--- src/rtl/booth_divider.sv ---
// Sequential signed divider: 2N-bit dividend / N-bit divisor, restoring division on magnitudes.
// Optional macro BOOTH_DIVIDER_DBZ_FAST_EN: a zero divisor skips the iterations and commits immediately.
module booth_divider #(
    parameter int N = 8
) (
    input  logic           clk,
    input  logic           rst_n,
    input  logic           start,
    input  logic [2*N-1:0] dividend,
    input  logic [N-1:0]   divisor,
    output logic [N-1:0]   quotient,
    output logic [N-1:0]   remainder,
    output logic           busy,
    output logic           done,
    output logic           ovf,
    output logic           dbz,
    output logic [1:0]     dbg_state_o
);
    localparam int CW = $clog2(2*N);
    localparam logic [2*N-1:0] LIM_POS = {{(N+1){1'b0}}, {(N-1){1'b1}}};
    localparam logic [2*N-1:0] LIM_NEG = {{N{1'b0}}, 1'b1, {(N-1){1'b0}}};

    typedef enum logic [1:0] {
        S_IDLE   = 2'd0,
        S_CALC   = 2'd1,
        S_COMMIT = 2'd2
    } state_t;

    state_t         state_q, state_d;
    logic           sign_q_q, sign_q_d, sign_r_q, sign_r_d, zdiv_q, zdiv_d;
    logic [2*N-1:0] work_q, work_d;
    logic [N:0]     dvs_q, dvs_d, prem_q, prem_d;
    logic [CW-1:0]  cnt_q, cnt_d;
    logic [N-1:0]   quo_q, quo_d, rem_q, rem_d;
    logic           done_q, done_d, ovf_q, ovf_d, dbz_q, dbz_d;

    logic [N+1:0]   shifted, trial;
    logic [2*N-1:0] dvd_mag;
    logic [N-1:0]   dvs_mag, q_sgn, r_sgn;
    logic           q_big;

    always_ff @(posedge clk or negedge rst_n) begin
        if (!rst_n) begin
            state_q  <= S_IDLE;
            sign_q_q <= 1'b0;
            sign_r_q <= 1'b0;
            zdiv_q   <= 1'b0;
            work_q   <= '0;
            dvs_q    <= '0;
            prem_q   <= '0;
            cnt_q    <= '0;
            quo_q    <= '0;
            rem_q    <= '0;
            done_q   <= 1'b0;
            ovf_q    <= 1'b0;
            dbz_q    <= 1'b0;
        end else begin
            state_q  <= state_d;
            sign_q_q <= sign_q_d;
            sign_r_q <= sign_r_d;
            zdiv_q   <= zdiv_d;
            work_q   <= work_d;
            dvs_q    <= dvs_d;
            prem_q   <= prem_d;
            cnt_q    <= cnt_d;
            quo_q    <= quo_d;
            rem_q    <= rem_d;
            done_q   <= done_d;
            ovf_q    <= ovf_d;
            dbz_q    <= dbz_d;
        end
    end

    always_comb begin
        state_d  = state_q;
        sign_q_d = sign_q_q;
        sign_r_d = sign_r_q;
        zdiv_d   = zdiv_q;
        work_d   = work_q;
        dvs_d    = dvs_q;
        prem_d   = prem_q;
        cnt_d    = cnt_q;
        quo_d    = quo_q;
        rem_d    = rem_q;
        done_d   = 1'b0;
        ovf_d    = ovf_q;
        dbz_d    = dbz_q;

        // Partial remainder stays below |divisor| <= 2^(N-1), so the shifted value never reaches 2^N
        // and the top bit of the trial difference is a clean borrow flag.
        shifted = {prem_q, work_q[2*N-1]};
        trial   = shifted - {1'b0, dvs_q};
        dvd_mag = dividend[2*N-1] ? -dividend : dividend;
        dvs_mag = divisor[N-1] ? -divisor : divisor;
        q_sgn   = sign_q_q ? -work_q[N-1:0] : work_q[N-1:0];
        r_sgn   = sign_r_q ? -prem_q[N-1:0] : prem_q[N-1:0];
        q_big   = sign_q_q ? (work_q > LIM_NEG) : (work_q > LIM_POS);

        case (state_q)
            S_IDLE: begin
                if (start) begin
                    sign_q_d = dividend[2*N-1] ^ divisor[N-1];
                    sign_r_d = dividend[2*N-1];
                    zdiv_d   = (divisor == '0);
                    work_d   = dvd_mag;
                    dvs_d    = {1'b0, dvs_mag};
                    prem_d   = '0;
                    cnt_d    = '0;
`ifdef BOOTH_DIVIDER_DBZ_FAST_EN
                    state_d  = (divisor == '0) ? S_COMMIT : S_CALC;
`else
                    state_d  = S_CALC;
`endif
                end
            end
            S_CALC: begin
                if (trial[N+1]) begin
                    prem_d = shifted[N:0];
                    work_d = {work_q[2*N-2:0], 1'b0};
                end else begin
                    prem_d = trial[N:0];
                    work_d = {work_q[2*N-2:0], 1'b1};
                end
                cnt_d = cnt_q + 1'b1;
                if (cnt_q == CW'(2*N-1)) begin
                    state_d = S_COMMIT;
                end
            end
            S_COMMIT: begin
                done_d  = 1'b1;
                state_d = S_IDLE;
                if (zdiv_q) begin
                    quo_d = '0;
                    rem_d = '0;
                    ovf_d = 1'b0;
                    dbz_d = 1'b1;
                end else begin
                    rem_d = r_sgn;
                    dbz_d = 1'b0;
                    ovf_d = q_big;
                    if (q_big) begin
                        quo_d = sign_q_q ? {1'b1, {(N-1){1'b0}}} : {1'b0, {(N-1){1'b1}}};
                    end else begin
                        quo_d = q_sgn;
                    end
                end
            end
            default: state_d = S_IDLE;
        endcase
    end

    assign quotient    = quo_q;
    assign remainder   = rem_q;
    assign busy        = (state_q != S_IDLE);
    assign done        = done_q;
    assign ovf         = ovf_q;
    assign dbz         = dbz_q;
    assign dbg_state_o = state_q;
endmodule

--- config.mk ---
export PLATFORM = ihp-sg13g2
export DESIGN_NAME = booth_divider
export DESIGN_NICKNAME = d
export VERILOG_FILES = /design/src/rtl/booth_divider.sv
export SDC_FILE = /design/constraint.sdc
export NUM_CORES = 1
export LEC_CHECK = 0
export BUFFER_PORTS_ARGS = -buffer_cell sg13g2_buf_2
export CORE_ASPECT_RATIO = 1.25
export CORE_UTILIZATION = 54
export DETAILED_ROUTE_END_ITERATION = 12
export PLACE_DENSITY = 0.76
export SETUP_SLACK_MARGIN = 0.4
export SLEW_MARGIN = 20
export SYNTH_ARGS = -nofsm -noshare
export SYNTH_HDL_FRONTEND = slang
export SYNTH_SLANG_ARGS = --single-unit
--- constraint.sdc ---
create_clock -name clk -period 1.6 [get_ports clk]
set_input_delay 0 -clock clk [delete_from_list [all_inputs] [get_ports clk]]
set_output_delay 0 -clock clk [all_outputs]
set_load 0.02 [all_outputs]
==> results of run 1 <==
[cells in the mapped netlist, drive strengths merged (5+ instances only)]
cell type / count / area (um^2)
nand3: 13 / 118
nor2: 14 / 102
a21oi: 18 / 169
o21ai: 60 / 544
and2: 9 / 81.6
mux2: 9 / 163
or2: 8 / 72.6
nor2b: 22 / 203
nand2: 72 / 523
xnor2: 22 / 319
inv: 16 / 88.9
nor4: 8 / 109
nand4: 6 / 65.3
xor2: 16 / 232
a22oi: 21 / 228
dfrbpq: 61 / 2990
a21o: 5 / 63.5
nor3: 12 / 116
buf: 37 / 399
nand2b: 20 / 181
[area by class of cell]
| cell class | instances | area [um^2] | share of cell area [%] |
|---|---|---|---|
| Clock buffer | 29 | 479 | 5.40 |
| Clock inverter | 3 | 16.3 | 0.184 |
| Inverter | 16 | 92.5 | 1.04 |
| Multi-Input combinational cell | 352 | 3650 | 41.1 |
| Sequential cell | 61 | 3010 | 33.9 |
| Timing Repair Buffer | 167 | 1630 | 18.4 |
[metrics by stage]
step | power (W) | instances | setup WS [ps]
after floorplan | 0.00553 | 466 | 358
after global routing | 0.00839 | 628 | 153
after CTS | 0.00768 | 606 | 291
after detailed placement | 0.00602 | 521 | 59.8
final | 0.00793 | 628 | 202
after global placement | 0.00590 | 521 | 176
[worst paths after layout]
check	start	to	slack [ps]	depth (start not counted)
max in group asynchronous	rst_n	work_q[1]	1220	3
max reg2reg	dvs_q[4]	prem_q[3]	200	9
min in group asynchronous	rst_n	dbg_state_o[1]	70	2
max	dvs_q[4]	prem_q[3]	200	9
min	dividend[4]	work_q[4]	20	5
min reg2reg	quotient[6]	quotient[6]	280	2
[layer usage]
metal / vias to the layer above / GRT usage [%] / part of all wire [%]
Metal4: 0 / 0.214 / 7.9
Metal1: 1950 / - / -
Metal5: - / 0 / 0
Metal2: 1751 / 27.1 / 55
Metal3: 208 / 11.7 / 37
[logic make-up (layout without fill, tap and decap cells)]
family / count (synthesis) / after routing / share of synthesized area, %
buffers and inverters: 53 / 215 / 6.97
AND/OR/NAND/NOR: 198 / 198 / 25.1
XOR/XNOR: 38 / 38 / 7.88
multiplexers: 9 / 9 / 2.33
flip-flops: 61 / 61 / 42.7
AO/OA/AOI/OAI: 107 / 107 / 15.0
[state kept, by name, indices dropped and copies added (netlist names)]
| signal | flops |
|---|---|
| dbz | 1 |
| done | 1 |
| remainder | 8 |
| ovf | 1 |
| quotient | 8 |
| cnt_q | 4 |
| zdiv_q | 1 |
| dbg_state_o | 2 |
| sign_q_q | 1 |
| prem_q | 9 |
| dvs_q | 8 |
| work_q | 16 |
| sign_r_q | 1 |
[tightest hold or removal path: stages]
cell,delay [ps]
buf_2,50
inv_1,50
xnor2_1,80
a22oi_1,80
o21ai_1,60
[power by group]
group | switching, W | internal, W
combinational | 0.00172 | 0.00153
clock | 0.000469 | 0.000843
sequential | 0.000390 | 0.00298
[what timing repair did]
item,4_1_cts,5_1_grt
setup buffers,24,21
resized for setup,22,26
endpoints found under the setup margin,21,44
pin swaps,15,18
endpoints found under the hold margin,24,2
hold buffers,29,1
==> metrics.yaml, run 1 <==
grt_overflow_total: 0
cts.sinks: 61
dpl.hpwl_mm: 10.3
clockBufferDepth: 2
vias: 3909
fanout_violations: 1
power_leakage_nw: 293
status: "finished with violations"
synth.avg_cell_area_um2: 15.0
port_buffers: 48
critPathKind: "reg -> reg"
critPathRequiredTime_ps: 1810
path_clk_slew_ps: 30
tightest_slew_ps: 228
taps: 0
dieArea_mm2: 0.0222
final_util_pct: 70.2
crit_fanout: 4
grt_usage_pct: 9.18
wl_mm: 14.8
rows: 33
wl_per_cell_um: 23.6
setup_violations: 0
routed-wl-metal3_mm: 5.42
post_route_cells_drive_above_1_share_pct: 20.5
p_per_area_mw_per_mm2: 894
antenna_found_initial: 0
slew_headroom_pct: 90.9
period_share_pct: 87.3
cts.htree.levels: 4
critPathTopFamily: "simple AND/OR/NAND/NOR gates"
gp_congestion: 0.488
core-area_mm2: 0.0126
max_stage_delay_ps: 200
post_dp_cell_area_mm2: 0.00737
grt_setup_unrepaired: "yes"
start_util_pct: 55.4
final_cell_mix: "buf_1 (85), nand2_1 (67), o21ai_1 (60), buf_2 (60), dfrbpq_1 (49)"
fillers: 624
grt_pass1_wl_mm: 23.3
ioPinCount: 49
routedLengthmetal2_mm: 8.20
firstDrtPassIters: 4
vias_per_cell: 6.22
final_common_cell: "buf_1"
finalCriticalPeriod_ps: 1400
routed-wl-metal4_mm: 1.18
start_kind: "flip-flop"
die_w_um: 137
synth_top_flop_cell: "dfrbpq_1"
cts_root_buf: "buf_4"
skew_ps: 3.87
synth_nets: 493
maxCapViolCount: 0
first_iter_violations: 278
yosys_warnings: 1
cpMostUsedCell: "nor4_2"
ys_types: 37
cts_tree: "built"
postRouteAntennaNets: 0
fmax_ghz: 0.716
cp_cell_sequence: "buf_1 -> nor2b_2 -> and3_2 -> nor4_2 -> nor4_2 -> or3_1 -> buf_2 -> nand4_1 -> nand3b_1"
worstPathArrival_ps: 1610
final_nets: 642
n_antenna_cell: 0
stdcell_area_mm2: 0.00887
grt_start_max_net_pins: 17
vdd_drop_max_uv: 12400
finalSetupTns_ps: 0
die_h_um: 162
ys_seq_area_share_pct: 42.7
syn-cell-area_mm2: 0.00700
route.detailed.drc: 0
grt_pass1_vias: 3681
crit_path_top_delay_cell: "nor4_2"
whs_ps: 17.6
hold_path.class: "in -> reg"
clk_latency_ps: 340
netlist_instances: 466
ys_ff_latch: 61
drv_slew: 0
areaGrowthSynthToFinish_pct: 26.7
cts-buffers-inserted: 17
timing.critical_path.buf_inv: 2
hold_violations: 0
end_kind: "flip-flop"
violations: "max-fanout violations"
(Power assumes the default switching activity.)
==> inputs of run 2 (changes only) <==
clock period = 1.64 ns   (was 1.6 ns; I/O delays follow)
==> run 2 against run 1 <==
The flow still finishes with violations (max-fanout violations). Non-clock buffer count down 25. Worst hold slack worse by 9.0 ps. Die area unchanged. Global-route usage fell by 0.58 points. Clock skew barely moved. Critical path depth is 1 lower. Utilization down 2.0 points. Clock power is 4% lower. Register-to-register slack improved by 80 ps. Power fell by 5.9%. Combinational power is 11% lower. First-iteration DRC count down 19%. Largest cell class unchanged. Largest power group unchanged.
==> metrics.yaml, run 2 (same netlist as run 1, synthesis figures left out) <==
end_kind: "flip-flop"
start_util_pct: 55.4  # unchanged
critPathLaunch: "prem_q[0]"
critPathKind: "reg -> reg"
wl_mm: 13.4  # -9.7%
drv_slew: 0  # unchanged
path_clk_slew_ps: 30  # about the same
cts.htree.levels: 4  # unchanged
r2r-start: "prem_q[0]"
post_route_cells_drive_above_1_share_pct: 18.7  # -1.8 points
cts_tree: "built"
first_iter_violations: 224  # -19%
timing.critical_path.buf_inv: 2  # unchanged
core-area_mm2: 0.0126  # unchanged
start_kind: "flip-flop"
dpl.hpwl_mm: 9.71  # -6.1%
slew_headroom_pct: 88.5  # -2.4 points
grt_pass1_vias: 3613  # -1.8%
die_h_um: 162  # unchanged
fanout_violations: 1  # unchanged
areaGrowthSynthToFinish_pct: 23.1
grt_pass1_wl_mm: 22.1  # -5.3%
die_w_um: 137  # unchanged
vdd_drop_max_uv: 11500  # -7.6%
wl_per_cell_um: 22.2  # -6.0%
final_cell_mix: "buf_1 (72), nand2_1 (69), o21ai_1 (60)"
cp.depth: 8  # -1
hold_path.class: "in -> reg"
clk_latency_ps: 330  # about the same
cts.sinks: 61  # unchanged
rows: 33  # unchanged
critPathTopFamily: "compound AO/OA/AOI/OAI gates"
min_from: "divisor[2]"
dieArea_mm2: 0.0222  # unchanged
antenna_found_initial: 0  # unchanged
vias_per_cell: 6.07  # -2.5%
crit_fanout: 5  # +1
holdPathStages: 5  # unchanged
route.detailed.drc: 0  # unchanged
firstDrtPassIters: 4  # unchanged
power_leakage_nw: 312  # +6.4%
finalCriticalPeriod_ps: 1360  # -38.8 ps
final_common_cell: "buf_1"
top_regs: "work_q: 16 flops, prem_q: 9 flops"
finalSetupTns_ps: 0  # unchanged
tightest_slew_ps: 287  # +59.4 ps
maxCapViolCount: 0  # unchanged
layout_setup_ws_ps: 281  # +78.8 ps
grt_usage_pct: 8.60  # -0.58 points
taps: 0  # unchanged
final_util_pct: 68.2  # -2.0 points
largest_register_ffs: 16  # unchanged
period_share_pct: 82.9  # -4.5 points
ioPinCount: 49  # unchanged
grt_setup_unrepaired: "yes"
cts_root_buf: "buf_4"
hold_violations: 0  # unchanged
status: "finished with violations"
top_register: "work_q"
grt_overflow_total: 0  # unchanged
fmax_ghz: 0.736  # +2.9%
r2r_cells: 8  # -1
grt_start_max_net_pins: 17  # unchanged
cp_cell_sequence: "inv_2 -> a221oi_1 -> a21o_2 -> a21oi_2 -> nor3_2 -> buf_2 -> mux2_1 -> nand2b_1"
worstPathArrival_ps: 1570  # -40 ps
pre_cts_ws_ps: 122  # +62.2 ps
critPathRequiredTime_ps: 1850  # +40 ps
cts-buffers-inserted: 17  # unchanged
skew_ps: 4.28  # +0.414 ps
setup_violations: 0  # unchanged
port_buffers: 48  # unchanged
postRouteAntennaNets: 0  # unchanged
max_stage_delay_ps: 240  # +40 ps
final_nets: 617  # -3.9%
p_per_area_mw_per_mm2: 865  # -3.2%
crit_path_top_delay_cell: "a221oi_1"
clockBufferDepth: 2  # unchanged
n_antenna_cell: 0  # unchanged
violations: "max-fanout violations"
vias: 3661  # -6.3%
gp_congestion: 0.506  # +3.6%
[run 2: path summary, 6_finish.rpt]
path | end | slack (ps)
max in group asynchronous | work_q[6] | 870
min in group asynchronous | dvs_q[4] | 280
worst min-delay path | dvs_q[3] | 9
worst max-delay path | prem_q[4] | 280
worst max register to register | prem_q[4] | 280
worst min register to register | quotient[7] | 280
[run 2: metrics by stage]
step           area [um^2]  power, W  hold slack (ps)  std cells
2_1_floorplan         7010   0.00539             97.0        466
5_1_grt               8620   0.00793             11.5        603
3_3_place_gp          7350   0.00573              224        518
4_1_cts               8490   0.00733             1.11        596
3_5_place_dp          7350   0.00582              227        518
6_report              8620   0.00746             8.66        603
[run 2: tightest hold or removal path, delay by kind of cell]
| family | cells | cell delay (ps) |
|---|---|---|
| XOR/XNOR | 1 | 90 |
| AND/OR/NAND/NOR | 2 | 110 |
| AO/OA/AOI/OAI | 1 | 50 |
| buffers and inverters | 1 | 50 |
[run 2: what timing repair did]
| action | CTS | global route |
|---|---|---|
| setup buffers | 19 | 6 |
| cloned | 0 | 0 |
| endpoints found under the hold margin | 27 | 1 |
| hold buffers | 27 | 1 |
| endpoints found under the setup margin | 15 | 20 |
| pin swaps | 13 | 6 |
| gates resized for setup | 16 | 16 |
[run 2: report_power, final]
| part | switching [W] | internal (W) |
|---|---|---|
| clock network | 0.000442 | 0.000821 |
| registers | 0.000382 | 0.00291 |
| logic | 0.00152 | 0.00138 |
[run 2: area by class of cell]
class | count | area (um^2)
fillers | 610 | 4020
multi-input cells | 352 | 3630
flip-flops and latches | 61 | 3000
repair buffers | 142 | 1400
clock buffers | 29 | 479
inverters | 16 | 92.5
clock inverters | 3 | 16.3
[run 2: routing by layer]
layer	track usage [%]	wire length [um]	vias up	share of wire, %
Metal3	11.8	5310	120	40
Metal1	-	-	1898	-
Metal4	0.256	727	0	5.4
Metal2	24.1	7320	1643	55
Metal5	0	0	-	0
